[config.mk]
export PLATFORM = asap7
export DESIGN_NAME = seven_seg_mode_ctrl_flat
export DESIGN_NICKNAME = d
export VERILOG_FILES = /design/src/rtl/seven_seg_mode_ctrl_if.sv /design/src/rtl/seven_seg_mode_ctrl.sv /design/src/flat_wrapper.sv
export SDC_FILE = /design/constraint.sdc
export NUM_CORES = 1
export LEC_CHECK = 0
export ABC_AREA = 1
export BUFFER_PORTS_ARGS = -buffer_cell BUFx2_ASAP7_75t_R
export CORE_MARGIN = 1
export CORE_UTILIZATION = 50
export CORNER = WC
export CTS_CLUSTER_SIZE = 25
export DETAILED_ROUTE_END_ITERATION = 6
export PLACE_DENSITY = 0.69
export SETUP_SLACK_MARGIN = 5.0
export SYNTH_ARGS = -nofsm -noshare
export SYNTH_HDL_FRONTEND = slang
export SYNTH_SLANG_ARGS = --single-unit
[constraint.sdc]
# times in ps, capacitances in fF
create_clock -name clk -period 780 [get_ports clk]
set_input_delay 39 -clock clk [delete_from_list [all_inputs] [get_ports clk]]
set_output_delay 39 -clock clk [all_outputs]
set_load 0.5 [all_outputs]
[src/rtl/seven_seg_mode_ctrl_if.sv]
// rtl/seven_seg_mode_ctrl_if.sv - button, camera-value and display-select signals of the mode sequencer
interface seven_seg_mode_ctrl_if;
  logic       btnNext;
  logic [3:0] isoValue;
  logic [3:0] shutterSpeedValue;
  logic [3:0] focalLenghtValue;
  logic [2:0] brightnessIndicatorValue;
  logic [1:0] selectInput;
  logic       overrideActive;

  // Drives the button and camera values, observes the display select
  modport master (
    output btnNext, isoValue, shutterSpeedValue, focalLenghtValue, brightnessIndicatorValue,
    input  selectInput, overrideActive
  );

  // The sequencer itself
  modport slave (
    input  btnNext, isoValue, shutterSpeedValue, focalLenghtValue, brightnessIndicatorValue,
    output selectInput, overrideActive
  );
endinterface

[src/rtl/seven_seg_mode_ctrl.sv]
// rtl/seven_seg_mode_ctrl.sv - display-mode sequencer driving the seven_seg parameter select
module seven_seg_mode_ctrl #(
  parameter int unsigned DEBOUNCE_CYCLES = 50000,
  parameter int unsigned HOLD_CYCLES     = 100000000,
  parameter int unsigned CNT_W           = 27
) (
  input logic                  clk,
  input logic                  rstn,
  seven_seg_mode_ctrl_if.slave bus
);

  typedef enum logic {
    ST_USER     = 1'b0,
    ST_OVERRIDE = 1'b1
  } state_t;

  localparam logic [CNT_W-1:0] DEB_LAST  = CNT_W'(DEBOUNCE_CYCLES - 1);
  localparam logic [CNT_W-1:0] HOLD_LAST = CNT_W'(HOLD_CYCLES - 1);

  logic             r_sync1, r_sync2;
  logic             r_deb_level, r_deb_level_d, r_next_pulse;
  logic [CNT_W-1:0] r_deb_cnt;

  logic [3:0]       r_iso_q, r_shut_q, r_focal_q;
  logic [2:0]       r_bright_q;
  logic             r_primed;
  logic             w_chg;
  logic [1:0]       w_chg_idx;

  state_t           r_state, w_state_nxt;
  logic [1:0]       r_user_sel, w_user_sel_nxt;
  logic [1:0]       r_ov_sel, w_ov_sel_nxt;
  logic [CNT_W-1:0] r_hold_cnt, w_hold_cnt_nxt;
  logic [1:0]       r_select, w_select_nxt;
  logic             r_override;

  // Bring the asynchronous button into the clock domain
  always_ff @(posedge clk or negedge rstn) begin
    if (!rstn) begin
      r_sync1 <= 1'b0;
      r_sync2 <= 1'b0;
    end else begin
      r_sync1 <= bus.btnNext;
      r_sync2 <= r_sync1;
    end
  end

  // Accept a new button level only after it has differed for DEBOUNCE_CYCLES samples
  always_ff @(posedge clk or negedge rstn) begin
    if (!rstn) begin
      r_deb_cnt   <= '0;
      r_deb_level <= 1'b0;
    end else if (r_sync2 == r_deb_level) begin
      r_deb_cnt <= '0;
    end else if (r_deb_cnt == DEB_LAST) begin
      r_deb_level <= r_sync2;
      r_deb_cnt   <= '0;
    end else begin
      r_deb_cnt <= r_deb_cnt + 1'b1;
    end
  end

  // One-cycle step request on each debounced press; releases are ignored
  always_ff @(posedge clk or negedge rstn) begin
    if (!rstn) begin
      r_deb_level_d <= 1'b0;
      r_next_pulse  <= 1'b0;
    end else begin
      r_deb_level_d <= r_deb_level;
      r_next_pulse  <= r_deb_level & ~r_deb_level_d;
    end
  end

  // Last-cycle copies of the camera values; the first cycle after reset only primes them
  always_ff @(posedge clk or negedge rstn) begin
    if (!rstn) begin
      r_iso_q    <= '0;
      r_shut_q   <= '0;
      r_focal_q  <= '0;
      r_bright_q <= '0;
      r_primed   <= 1'b0;
    end else begin
      r_iso_q    <= bus.isoValue;
      r_shut_q   <= bus.shutterSpeedValue;
      r_focal_q  <= bus.focalLenghtValue;
      r_bright_q <= bus.brightnessIndicatorValue;
      r_primed   <= 1'b1;
    end
  end

  // Flag a value change, lowest parameter index winning when several move together
  always_comb begin
    w_chg     = 1'b0;
    w_chg_idx = 2'd0;
    if (r_primed) begin
      if (bus.isoValue != r_iso_q) begin
        w_chg     = 1'b1;
        w_chg_idx = 2'd0;
      end else if (bus.shutterSpeedValue != r_shut_q) begin
        w_chg     = 1'b1;
        w_chg_idx = 2'd1;
      end else if (bus.focalLenghtValue != r_focal_q) begin
        w_chg     = 1'b1;
        w_chg_idx = 2'd2;
      end else if (bus.brightnessIndicatorValue != r_bright_q) begin
        w_chg     = 1'b1;
        w_chg_idx = 2'd3;
      end
    end
  end

  // Next-state logic: user stepping, override entry, retrigger, cancel and expiry
  always_comb begin
    w_state_nxt    = r_state;
    w_user_sel_nxt = r_user_sel;
    w_ov_sel_nxt   = r_ov_sel;
    w_hold_cnt_nxt = r_hold_cnt;
    case (r_state)
      ST_USER: begin
        if (r_next_pulse) begin
          w_user_sel_nxt = r_user_sel + 2'd1;
        end
        if (w_chg) begin
          w_state_nxt    = ST_OVERRIDE;
          w_ov_sel_nxt   = w_chg_idx;
          w_hold_cnt_nxt = HOLD_LAST;
        end
      end
      ST_OVERRIDE: begin
        if (r_next_pulse) begin
          w_state_nxt = ST_USER;
        end else if (w_chg) begin
          w_ov_sel_nxt   = w_chg_idx;
          w_hold_cnt_nxt = HOLD_LAST;
        end else if (r_hold_cnt == '0) begin
          w_state_nxt = ST_USER;
        end else begin
          w_hold_cnt_nxt = r_hold_cnt - 1'b1;
        end
      end
      default: begin
        w_state_nxt = ST_USER;
      end
    endcase
    w_select_nxt = (w_state_nxt == ST_OVERRIDE) ? w_ov_sel_nxt : w_user_sel_nxt;
  end

  // State and registered outputs move on the same edge
  always_ff @(posedge clk or negedge rstn) begin
    if (!rstn) begin
      r_state    <= ST_USER;
      r_user_sel <= 2'd0;
      r_ov_sel   <= 2'd0;
      r_hold_cnt <= '0;
      r_select   <= 2'd0;
      r_override <= 1'b0;
    end else begin
      r_state    <= w_state_nxt;
      r_user_sel <= w_user_sel_nxt;
      r_ov_sel   <= w_ov_sel_nxt;
      r_hold_cnt <= w_hold_cnt_nxt;
      r_select   <= w_select_nxt;
      r_override <= (w_state_nxt == ST_OVERRIDE);
    end
  end

  assign bus.selectInput    = r_select;
  assign bus.overrideActive = r_override;

endmodule

[src/flat_wrapper.sv]
// flat-port wrapper written by rule: the top's interface ports become plain ports
module seven_seg_mode_ctrl_flat 
#(
  parameter int unsigned DEBOUNCE_CYCLES = 50000,
  parameter int unsigned HOLD_CYCLES     = 100000000,
  parameter int unsigned CNT_W           = 27
)
  (clk, rstn, bus_btnNext, bus_isoValue, bus_shutterSpeedValue, bus_focalLenghtValue, bus_brightnessIndicatorValue, bus_selectInput, bus_overrideActive);
  seven_seg_mode_ctrl_if bus_i ();
  input logic clk;
  input logic rstn;
  input wire logic [$bits(bus_i.btnNext)-1:0] bus_btnNext;
  input wire logic [$bits(bus_i.isoValue)-1:0] bus_isoValue;
  input wire logic [$bits(bus_i.shutterSpeedValue)-1:0] bus_shutterSpeedValue;
  input wire logic [$bits(bus_i.focalLenghtValue)-1:0] bus_focalLenghtValue;
  input wire logic [$bits(bus_i.brightnessIndicatorValue)-1:0] bus_brightnessIndicatorValue;
  output wire logic [$bits(bus_i.selectInput)-1:0] bus_selectInput;
  output wire logic [$bits(bus_i.overrideActive)-1:0] bus_overrideActive;
  assign bus_i.btnNext = bus_btnNext;
  assign bus_i.isoValue = bus_isoValue;
  assign bus_i.shutterSpeedValue = bus_shutterSpeedValue;
  assign bus_i.focalLenghtValue = bus_focalLenghtValue;
  assign bus_i.brightnessIndicatorValue = bus_brightnessIndicatorValue;
  assign bus_selectInput = bus_i.selectInput;
  assign bus_overrideActive = bus_i.overrideActive;
  seven_seg_mode_ctrl #(.DEBOUNCE_CYCLES(DEBOUNCE_CYCLES), .HOLD_CYCLES(HOLD_CYCLES), .CNT_W(CNT_W)) u_core (.clk(clk), .rstn(rstn), .bus(bus_i));
endmodule
# Word level (Yosys, flattened, before mapping)
# Index checks and enable logic that the tools add are counted.
[word_totals]
regBits = 82
latch_bits = 0
ramBits = 0
romBits = 0
in_bits = 18
output_inout_bits = 3
wordCells = 63
memories = 0
[op_classes]
addsub = 3
n_mul = 0
div_mod_pow = 0
n_lt_le_gt_ge = 0
n_eq_ne = 9
shifts = 0
muxes = 28
n_bitwise = 4
reduce_logical = 3
[op_table]
columns = ["operator", "count"]
rows = [
  ["two-way mux 27 bit", 6],
  ["one-hot mux 27 bit (2 select lines)", 1],
  ["adder 27 x 1 -> 27 bit (second input constant)", 1],
  ["equality test 27 x 16 -> 1 bit (second input constant)", 1],
  ["logical NOT 27 bit", 1],
  ["subtractor 27 x 1 -> 27 bit (second input constant)", 1],
  ["two-way mux 2 bit", 10],
  ["inequality test 4 bit", 3],
  ["two-way mux 1 bit", 9],
  ["one-hot mux 2 bit (2 select lines)", 1],
  ["inequality test 3 x 2 -> 1 bit (second input constant)", 1],
  ["inequality test 3 bit", 1],
  ["NOT 1 bit", 3],
  ["AND reduction 3 bit", 1],
  ["adder 2 x 1 -> 2 bit (second input constant)", 1],
  ["inequality test 2 x 1 -> 1 bit (second input constant)", 1],
  ["inequality test 2 bit (second input constant)", 1],
  ["one-hot mux 1 bit (2 select lines)", 1],
  ["AND reduction 2 bit", 1],
  ["bitwise AND 1 bit", 1],
  ["equality test 1 bit", 1],
]

# Logic depth before layout (Yosys ltp)
# Gate-level depths: netlist (run 1).
[depth]
depth_word = 10
ltp_mapped = 10
mapped_depth_nobuf = 9

# Worst setup path before layout (run 1)
# No wires, ideal clock.
[synth_path]
kind = "register -> register"
from = "register u_core.r_hold_cnt[0]"
to = "register u_core.r_hold_cnt[16]"
setup_ps = 37.0
arrival_time_ps = 461.0
t_required_ps = 743.0
setup_slack_ps = 282.0
stages_incl_launch_ff = 11
path_buffers = 1
period_less_slack_ps = 498.0
path_cell_list = "DFFASRHQNx1 NAND2x2 NOR2x2 NAND2x2 NOR2x2 INVx1 OAI21x1 NAND2x2 BUFx6f NOR2x1 AOI21x1"
[synth_between]
elab_chain_len = 5
elab_cells_between_ends = 8
classes_between = "add/sub: 1; eq/ne: 1; mux: 4; reduce/logical: 2"
[synth_rtl]
columns = ["item", "line", "rtl"]
rows = [
  ["from (decl)", "seven_seg_mode_ctrl.sv:33", "logic [CNT_W-1:0] r_hold_cnt, w_hold_cnt_nxt;"],
  ["from (signal assigned)", "seven_seg_mode_ctrl.sv:161", "r_hold_cnt <= w_hold_cnt_nxt;"],
  ["subtractor 27 x 1 -> 27 bit", "seven_seg_mode_ctrl.sv:138", "w_hold_cnt_nxt = r_hold_cnt - 1'b1;"],
  ["two-way mux 27 bit", "seven_seg_mode_ctrl.sv:135", "end else if (r_hold_cnt == '0) begin"],
  ["two-way mux 27 bit", "seven_seg_mode_ctrl.sv:132", "end else if (w_chg) begin"],
  ["two-way mux 27 bit", "seven_seg_mode_ctrl.sv:130", "if (r_next_pulse) begin"],
  ["one-hot mux 27 bit (2 select lines)", "seven_seg_mode_ctrl.sv:118", "case (r_state)"],
]
# Several ways; a longest one is shown, not always the timed one. The select of a mux whose other input is x is not followed.
# A chain may end at the register's enable or synchronous reset.

# Final worst setup path (run 1)
[layout_path]
from = "register u_core.r_hold_cnt[0]"
to = "register u_core.r_hold_cnt[12]"
# The elaborated chain is that of the path after synthesis.

==> impl_metrics.toml, run 1 <==
[logic_synthesis]
syn_avg_cell_area_um2 = 0.143
synth_area_um2 = 70.5
syn-instance-count = 493
yosys.area_share.adder_pct = 0
synth_cell_type_count = 25
synthSimpleGateAreaFrac_pct = 29.2
synthXorXnorAreaFrac_pct = 9.78
ys_warn_count = 1
ys_seq_area_share_pct = 44.1
synth_comb_area_leader = "simple AND/OR/NAND/NOR gates"
synth_compound_gate_area_share_pct = 12.1
synth-seq-cells = 82

[timing]
hold_viol_final = 2
fin_hold_ws_ps = -0.611
worst_pin_slew_ps = 265
setup_viol = 0
rsz0062_at_grt = "no"
report.final.slew_viol_count = 0
fin_crit_ps = 639
max_freq_mhz = 1560
fin_skew_ps = 6.82
fin_crit_sh_pct = 82.0
tns_ps = 0
slew_headroom_pct = 17.3

[worst_setup_path]
r2r-start = "u_core.r_hold_cnt[0]"
worstPathRequired_ps = 842
cp-startpoint = "u_core.r_hold_cnt[0]"
end_kind = "flip-flop"
startpoint_type = "flip-flop"
worstPathArrival_ps = 701
ff2ff_setup_slack_ps = 141
critPathCapture = "u_core.r_hold_cnt[12]"
path_class = "reg -> reg"
path_max_fanout = 27
reg2reg_to = "u_core.r_hold_cnt[12]"
reg2regPathDepth = 10

[global_route]
grt.total_usage_pct = 7.57
grt_first_pass_wirelength_mm = 1.92
grt_max_degree = 44
grt_pass1_vias = 4320
gr-total-overflow = 0

[floorplan]
start_util_pct = 51.3
rows = 43
die_w_um = 13.9
die_area_um2 = 192
dieHeight_um = 13.9
io_pins = 21
core_um2 = 137

[outcome]
violations = "negative hold slack"
run_status = "finished, violations left"

[finish]
drive_gt1_share_pct = 24.8
stdcell_area_um2 = 83.1
final_core_util_pct = 60.5
diodes = 0
finalNetCount = 669
fin_cells = 742
nFillCells = 696
syn2layout_area_growth_pct = 17.9

[run]
cap_viol_max_count = 0

[power]
p_total_mw = 0.156
power.density_nw_per_um2 = 1870
p_leak_nw = 829
ir_worst_vdd_uv = 999

[drt]
first_pass_iters = 4
drc_errors = 0
routedLengthm2_um = 460
wl_m4_um = 60
wl_per_cell_um = 1.52
vias = 4513
wl_m3_um = 584
via_per_inst = 6.08
ant_nets = 0
drtIter0Drc = 126
routed_wl_mm = 1.13

[clock_tree]
clock_path_buffers = 2
cts_buffers = 9
cts.reportedPaths.clkPinSlew_ps = 39
clock_sinks = 82
clockRootBuffer = "BUFx4"
clk_latency_ps = 94
ctsHoldBuffers = 49
tritoncts = "done"
htree_levels = 3
ctsResizeCount = 0
cts_setup_buffers = 0

[place]
dpl_cell_area_um2 = 77.7
port_buffers = 20
gp_congestion = 0.537
placed_cells = 677
dp_hpwl_um = 805

[min_path]
hold_class = "in -> async"
[area by class of cell]
type                       instances  area [µm²]  area share, %
clock buffer                      13        1.65           1.98
clock inverter                     3       0.233          0.281
inverter                          56        2.45           2.95
multi-input combinational        345        36.0           43.3
sequential                        82        31.1           37.4
tap                               86        2.51           3.02
tie                               83        3.63           4.37
timing repair buffer              74        5.55           6.68
[cells in the final DEF (no fill, tap or decap), drive strengths merged]
cell,n
AND2,12
AOI22,1
OR2,4
DFFASRHQN,82
OAI21,17
OR3,3
NOR2,82
OA21,9
AO21,16
BUF,87
NAND3,8
XOR2,39
XNOR2,4
TIEHI,83
AND3,32
OR4,1
INV,59
AND4,7
AOI21,35
NAND2,75
[Yosys cell counts]
| library cell | instances | area (µm²) |
|---|---|---|
| DFFASRHQNx1 | 82 | 31.1 |
| NOR2x1 | 80 | 7.00 |
| NAND2x1 | 72 | 6.30 |
| INVx1 | 56 | 2.45 |
| XOR2x2 | 39 | 6.25 |
| AOI21x1 | 35 | 4.08 |
| AND3x1 | 32 | 2.80 |
| OAI21x1 | 17 | 1.98 |
| AO21x1 | 16 | 1.40 |
| AND2x2 | 12 | 1.05 |
| OA21x2 | 9 | 0.919 |
| NAND3x1 | 8 | 1.28 |
| AND4x1 | 7 | 0.714 |
| OR2x2 | 4 | 0.350 |
| XNOR2x2 | 4 | 0.642 |
| BUFx2 | 3 | 0.219 |
| BUFx3 | 3 | 0.262 |
| NAND2x2 | 3 | 0.437 |
| OR3x1 | 3 | 0.262 |
| BUFx6f | 2 | 0.292 |
| NOR2x2 | 2 | 0.292 |
| AOI22x1 | 1 | 0.146 |
| BUFx4f | 1 | 0.117 |
| OR4x1 | 1 | 0.102 |
| TIEHIx1 | 1 | 0.0437 |
[metrics by stage]
stage	worst slack (ps)	hold slack, ps
2_1_floorplan	282	10.8
3_3_place_gp	164	45.9
3_5_place_dp	147	46.1
4_1_cts	142	1.08
5_1_grt	115	2.90
6_report	141	-0.611
[sequential cells by signal, summed over array words and instances (netlist names)]
signal,flops
u_core.r_deb_cnt,27
u_core.r_hold_cnt,27
u_core.r_focal_q,4
u_core.r_iso_q,4
u_core.r_shut_q,4
u_core.r_bright_q,3
u_core.bus.selectInput,2
u_core.r_ov_sel,2
u_core.r_user_sel,2
u_core.r_deb_level,1
u_core.r_deb_level_d,1
u_core.r_next_pulse,1
u_core.r_primed,1
u_core.r_state,1
u_core.r_sync1,1
u_core.r_sync2,1
[layer usage]
layer / vias up / part of all wire [%] / GRT usage, %
M7: - / 0 / 0
M6: 0 / 0 / 0
M5: 0 / 2.3 / 2.50
M4: 21 / 5.3 / 1.70
M3: 153 / 52 / 15.7
M2: 2552 / 41 / 17.2
M1: 1787 / - / -
[report_power, final]
group	leakage, nW	switching [mW]	internal [mW]
combinational	608	0.0111	0.00864
clock	32.5	0.0329	0.0319
sequential	188	0.00132	0.0689
total	829	0.0453	0.109
[how the worst min path moves through the flow]
stage | start | to | slack (ps) | cells past startpoint
CTS | rstn | u_core.r_hold_cnt[3] | 1 | 2
global route | rstn | u_core.r_hold_cnt[7] | 3 | 2
finish | rstn | u_core.r_hold_cnt[17] | -0.6 | 2
global placement | bus_btnNext | u_core.r_sync1 | 46 | 1
floorplan | rstn | u_core.bus.selectInput[0] | 11 | 0
detailed placement | bus_btnNext | u_core.r_sync1 | 46 | 1
[worst max-delay path, stage by stage, from the launching register on]
cell	delay, ps
DFFASRHQNx1	126
NAND2x2	55
NOR2x2	37
NAND2x2	41
NOR2x2	36
INVx1	23
OAI21x1	59
NAND2x2	86
BUFx6f	76
NOR2x1	33
AOI21x1	24
[kinds of logic (layout without fill, tap and decap cells)]
logic type             Yosys count  after routing
AND/OR/NAND/NOR                224            224
flip-flops                      82             82
AO/OA/AOI/OAI                   78             78
buffers and inverters           65            146
XOR/XNOR                        43             43
other                            1             83
Power figures use the tool's default switching activity.
==> run 2: changes to the inputs <==
Settings changed: PLACE_DENSITY 0.69 to 0.71.
Clock period 780 ps to 540 ps, I/O delays scaled along.
==> run 2 against run 1 <==
The flow now finishes without violations; via count grew 2.0%; critical path depth is the same; sequential share of layout area shrank 0.31 points; largest power group unchanged; routed wire length rose by 4.3%; core utilization is 0.50 points higher; fmax is 26% higher; final cell count is 1.1% higher.
==> impl_metrics.toml, run 2 (synthesized netlist as in run 1, its figures left out) <==
[timing]
fin_crit_ps = 508
rsz0062_at_grt = "no"
slew_headroom_pct = 51.8
fin_crit_sh_pct = 94.1
report.final.slew_viol_count = 0
fin_hold_ws_ps = 6.89
setup_viol = 0
max_freq_mhz = 1970
worst_pin_slew_ps = 154
hold_viol_final = 0
tns_ps = 0
fin_skew_ps = 8.61

[power]
p_switching_mw = 0.0693
internal_power_mw = 0.145
power.density_nw_per_um2 = 2560
p_leak_nw = 840
netSwitchingFraction_pct = 32.2
seqPwrFrac_pct = 47.2
ir_worst_vdd_uv = 1730
p_clk_share_pct = 38.8
p_comb_share_pct = 14.1

[drt]
wl_per_cell_um = 1.57
drtIter0Drc = 44
first_pass_iters = 3
drc_errors = 0
ant_nets = 0
via_per_inst = 6.14
vias = 4603
routed_wl_mm = 1.18

[finish]
drive_gt1_share_pct = 25.8
final_cell_mix = "TIEHIx1, DFFASRHQNx1, NOR2x1, BUFx2, NAND2x1"
syn2layout_area_growth_pct = 18.9
reg_top3 = "u_core.r_deb_cnt x27, u_core.r_hold_cnt x27"
diodes = 0
finalNetCount = 678
nFillCells = 697
final_common_cell = "TIEHIx1"

[place]
dp_hpwl_um = 798
port_buffers = 20
gp_congestion = 0.528

[worst_setup_path]
cp.depth = 10
crit_top_cell = "NAND2x2"
critPathCapture = "u_core.r_hold_cnt[24]"
crit_path_cell_trace = "NAND2x2 -> NOR2x2 -> NAND2x2 -> NOR2x2 -> INVx1 -> OAI21x1 -> NAND2x2 -> BUFx6f -> OAI21x1 -> NAND2x1"
ff2ff_setup_slack_ps = 32
cp_slowest_stage_delay_ps = 118
cp_slowest_cell = "DFFASRHQNx1"
timing.critical_path.buf_inv = 2
worstPathRequired_ps = 607
path_class = "reg -> reg"
end_kind = "flip-flop"
worstPathArrival_ps = 575
reg2regPathDepth = 10
cp_top_family = "simple AND/OR/NAND/NOR gates"
r2r-start = "u_core.r_hold_cnt[0]"
reg2reg_to = "u_core.r_hold_cnt[24]"
path_max_fanout = 15
cp-startpoint = "u_core.r_hold_cnt[0]"
startpoint_type = "flip-flop"

[min_path]
hold_class = "in -> reg"

[clock_tree]
cts_buffers = 9
clock_path_buffers = 2
htree_levels = 3
clockRootBuffer = "BUFx4"
tritoncts = "done"
clk_latency_ps = 96
clock_sinks = 82
cts.reportedPaths.clkPinSlew_ps = 43

[global_route]
gr-total-overflow = 0
grt_max_degree = 45
grt.total_usage_pct = 7.93
grt_pass1_vias = 4463
grt_first_pass_wirelength_mm = 2.00

[run]
cap_viol_max_count = 0

[floorplan]
core_um2 = 137
io_pins = 21
dieHeight_um = 13.9
start_util_pct = 51.3
die_w_um = 13.9
die_area_um2 = 192
rows = 43

[outcome]
run_status = "finished, final reports clean"
[run 2: cell count changes in the layout (fill, tap and decap cells not counted), sizes merged]
cell / delta
BUF: +6
CKINVDC: +1
INV: +1
[run 2: final cells by class]
| type | count | area [µm²] | share of cell area [%] |
|---|---|---|---|
| Clock buffer | 10 | 1.09 | 1.30 |
| Tie cell | 83 | 3.63 | 4.33 |
| Sequential cell | 82 | 31.1 | 37.1 |
| Timing Repair Buffer | 83 | 6.36 | 7.59 |
| Multi-Input combinational cell | 345 | 36.0 | 43.0 |
| Tap cell | 86 | 2.51 | 2.99 |
| Clock inverter | 5 | 0.671 | 0.800 |
| Inverter | 56 | 2.45 | 2.92 |
[run 2: power by group through the flow]
| stage | registers, mW | logic [mW] | clock network (mW) |
|---|---|---|---|
| after floorplan | 0.104 | 0.0180 | 0 |
| after global routing | 0.102 | 0.0320 | 0.0892 |
| after global placement | 0.104 | 0.0245 | 0 |
| after CTS | 0.101 | 0.0297 | 0.0843 |
| final | 0.101 | 0.0302 | 0.0833 |
| after detailed placement | 0.105 | 0.0246 | 0 |
[run 2: per-layer routing]
| layer | up-vias | wire length (µm) | track usage, % |
|---|---|---|---|
| M1 | 1804 | - | - |
| M2 | 2594 | 445 | 17.2 |
| M3 | 177 | 630 | 17.3 |
| M4 | 28 | 75 | 1.56 |
| M5 | 0 | 28 | 2.55 |
| M6 | 0 | 0 | 0 |
| M7 | - | 0 | 0 |
[run 2: metrics by stage]
| step | setup slack (ps) | area (µm²) | cells | utilization [%] | total power [mW] |
|---|---|---|---|---|---|
| 3_5_place_dp | 23.1 | 78.2 | 683 | 56.9 | 0.129 |
| 3_3_place_gp | 34.1 | 78.2 | 683 | 56.9 | 0.129 |
| 2_1_floorplan | 42.0 | 74.1 | 575 | - | 0.122 |
| 4_1_cts | 17.6 | 83.7 | 749 | 61.0 | 0.215 |
| 6_report | 31.6 | 83.8 | 750 | 61.0 | 0.215 |
| 5_1_grt | 9.99 | 83.8 | 750 | 61.0 | 0.223 |
[run 2: worst register-to-register path, stage by stage, from the launching register on]
cell and delay, ps:
DFFASRHQNx1 118, NAND2x2 49, NOR2x2 36, NAND2x2 41
NOR2x2 37, INVx1 23, OAI21x1 24, NAND2x2 45
BUFx6f 51, OAI21x1 32, NAND2x1 24
[run 2: worst min-delay path by stage]
stage               cells after the start                         to                             from
global route                            4       u_core.r_bright_q[0]  bus_brightnessIndicatorValue[0]
CTS                                     4             u_core.r_sync1                      bus_btnNext
global placement                        1             u_core.r_sync1                      bus_btnNext
detailed placement                      1             u_core.r_sync1                      bus_btnNext
finish                                  4       u_core.r_bright_q[0]  bus_brightnessIndicatorValue[0]
floorplan                               0  u_core.bus.selectInput[0]                             rstn
[run 2: timing repair]
| item | CTS | global route |
|---|---|---|
| endpoints found under the hold margin | 54 | 0 |
| endpoints found under the setup margin | 0 | 15 |
| hold buffers | 51 | 0 |
| setup buffers | 0 | 1 |
==> run 3: changes to the inputs <==
Settings changed: CTS_CLUSTER_DIAMETER set to 5, RECOVER_POWER set to 50.
==> run 3 against run 2 <==
Non-clock buffer count unchanged; setup slack got worse by 0.16 ps; core utilization decreased by 0.095 points; largest power group unchanged.
==> impl_metrics.toml, run 3 (synthesized netlist as in run 1, its figures left out) <==
[outcome]
run_status = "finished, final reports clean"

[worst_setup_path]
reg2reg_to = "u_core.r_hold_cnt[24]"
ff2ff_setup_slack_ps = 31
r2r-start = "u_core.r_hold_cnt[0]"
worstPathArrival_ps = 576
path_max_fanout = 15
crit_top_cell = "NAND2x2"
path_class = "reg -> reg"
worstPathRequired_ps = 607
crit_path_cell_trace = "NAND2x2 -> NOR2x2 -> NAND2x2 -> NOR2x2 -> INVx1 -> OAI21x1 -> NAND2x2 -> BUFx6f -> OAI21x1 -> NAND2x1"
end_kind = "flip-flop"
reg2regPathDepth = 10
cp_slowest_stage_delay_ps = 118
cp_slowest_cell = "DFFASRHQNx1"
startpoint_type = "flip-flop"

[power]
p_total_mw = 0.215
p_leak_nw = 836
ir_worst_vdd_uv = 1730
power.density_nw_per_um2 = 2570

[global_route]
gr-total-overflow = 0
grt_max_degree = 45
grt_util_m4_pct = 1.56
grt_first_pass_wirelength_mm = 2.00
grt.total_usage_pct = 7.93
grt.busiest_layer = "M3"
grt_pass1_vias = 4463
grtUsagem3_pct = 17.3
grt.m2_usage_pct = 17.2

[drt]
drtIter0Drc = 59
drc_errors = 0
routed_wl_mm = 1.18
vias = 4604
wl_per_cell_um = 1.57
ant_nets = 0
first_pass_iters = 3
via_per_inst = 6.14

[finish]
final_core_util_pct = 60.9
diodes = 0
final_cell_mix = "TIEHIx1, DFFASRHQNx1, NOR2x1, BUFx2, NAND2x1"
multi_input_area_um2 = 36.0
fin_cells = 750
drive_gt1_share_pct = 25.8
reg_top3 = "u_core.r_deb_cnt x27, u_core.r_hold_cnt x27"
nFillCells = 701
ff_latch_area_um2 = 31.1
finalNetCount = 678
final_common_cell = "TIEHIx1"
syn2layout_area_growth_pct = 18.7

[timing]
rsz0062_at_grt = "no"
worst_pin_slew_ps = 294
max_freq_mhz = 1970
hold_viol_final = 0
slew_headroom_pct = 8.03
fin_crit_sh_pct = 94.2
report.final.slew_viol_count = 0
tns_ps = 0
setup_viol = 0
fin_skew_ps = 8.60
fin_crit_ps = 509

[floorplan]
die_w_um = 13.9
die_area_um2 = 192
start_util_pct = 51.3
dieHeight_um = 13.9
rows = 43
io_pins = 21
core_um2 = 137

[min_path]
whs_endpoint = "u_core.r_bright_q[0]"
worst_hold_startpoint = "bus_brightnessIndicatorValue[0]"
hold_depth = 4
hold_class = "in -> reg"

[run]
cap_viol_max_count = 0

[place]
port_buffers = 20
dp_hpwl_um = 798
placed_cells = 683
gp_congestion = 0.528

[clock_tree]
cts_buffers = 9
tritoncts = "done"
clock_path_buffers = 2
clockRootBuffer = "BUFx4"
clk_latency_ps = 96
cts.reportedPaths.clkPinSlew_ps = 43
clock_sinks = 82
htree_levels = 3
[run 3: layout make-up]
class | instances | area share [%]
inverter | 56 | 2.93
clock inverter | 5 | 0.802
sequential | 82 | 37.1
timing repair buffer | 83 | 7.44
clock buffer | 10 | 1.31
multi-input combinational | 345 | 43.0
tap | 86 | 3.00
tie | 83 | 4.34
[run 3: worst max-delay path: cells and delay by family, from the launching register on]
| kind | cells | cell delay (ps) |
|---|---|---|
| AO/OA/AOI/OAI | 2 | 49 |
| flip-flops | 1 | 118 |
| buffers and inverters | 2 | 74 |
| AND/OR/NAND/NOR | 6 | 231 |
[run 3: repair_timing]
item | 4_1_cts | 5_1_grt
setup buffers | 0 | 1
setup endpoints to repair | 0 | 15
hold buffers | 51 | 0
endpoints found under the hold margin | 54 | 0
[run 3: worst max-delay path by stage]
| stage | from | to | slack [ps] | cells past startpoint |
|---|---|---|---|---|
| floorplan | u_core.r_hold_cnt[0] | u_core.r_hold_cnt[16] | 42 | 10 |
| global placement | u_core.r_hold_cnt[0] | u_core.r_hold_cnt[24] | 34 | 10 |
| detailed placement | u_core.r_hold_cnt[0] | u_core.r_hold_cnt[24] | 23 | 10 |
| CTS | u_core.r_hold_cnt[0] | u_core.r_hold_cnt[24] | 18 | 10 |
| global route | u_core.r_hold_cnt[2] | u_core.r_hold_cnt[24] | 10 | 10 |
| finish | u_core.r_hold_cnt[0] | u_core.r_hold_cnt[24] | 31 | 10 |
[run 3: per-stage QoR]
step                      worst slack [ps]  instance area (µm²)  hold slack, ps
after floorplan                       42.0                 74.1           -1.25
after global placement                34.1                 78.2            34.0
after detailed placement              23.1                 78.2            33.9
after CTS                             17.6                 83.7            3.32
after global routing                  9.99                 83.7            1.04
final                                 31.4                 83.7            6.91
[run 3: power breakdown]
| group | switching [mW] | total (mW) | internal (mW) |
|---|---|---|---|
| Sequential | 0.00188 | 0.101 | 0.0994 |
| Combinational | 0.0166 | 0.0299 | 0.0127 |
| Clock | 0.0509 | 0.0834 | 0.0325 |
[run 3: layer usage]
metal,vias to the layer above,wire length [µm]
M4,27,73
M1,1804,-
M3,172,628
M2,2601,448
M6,0,0
M5,0,29
M7,-,0
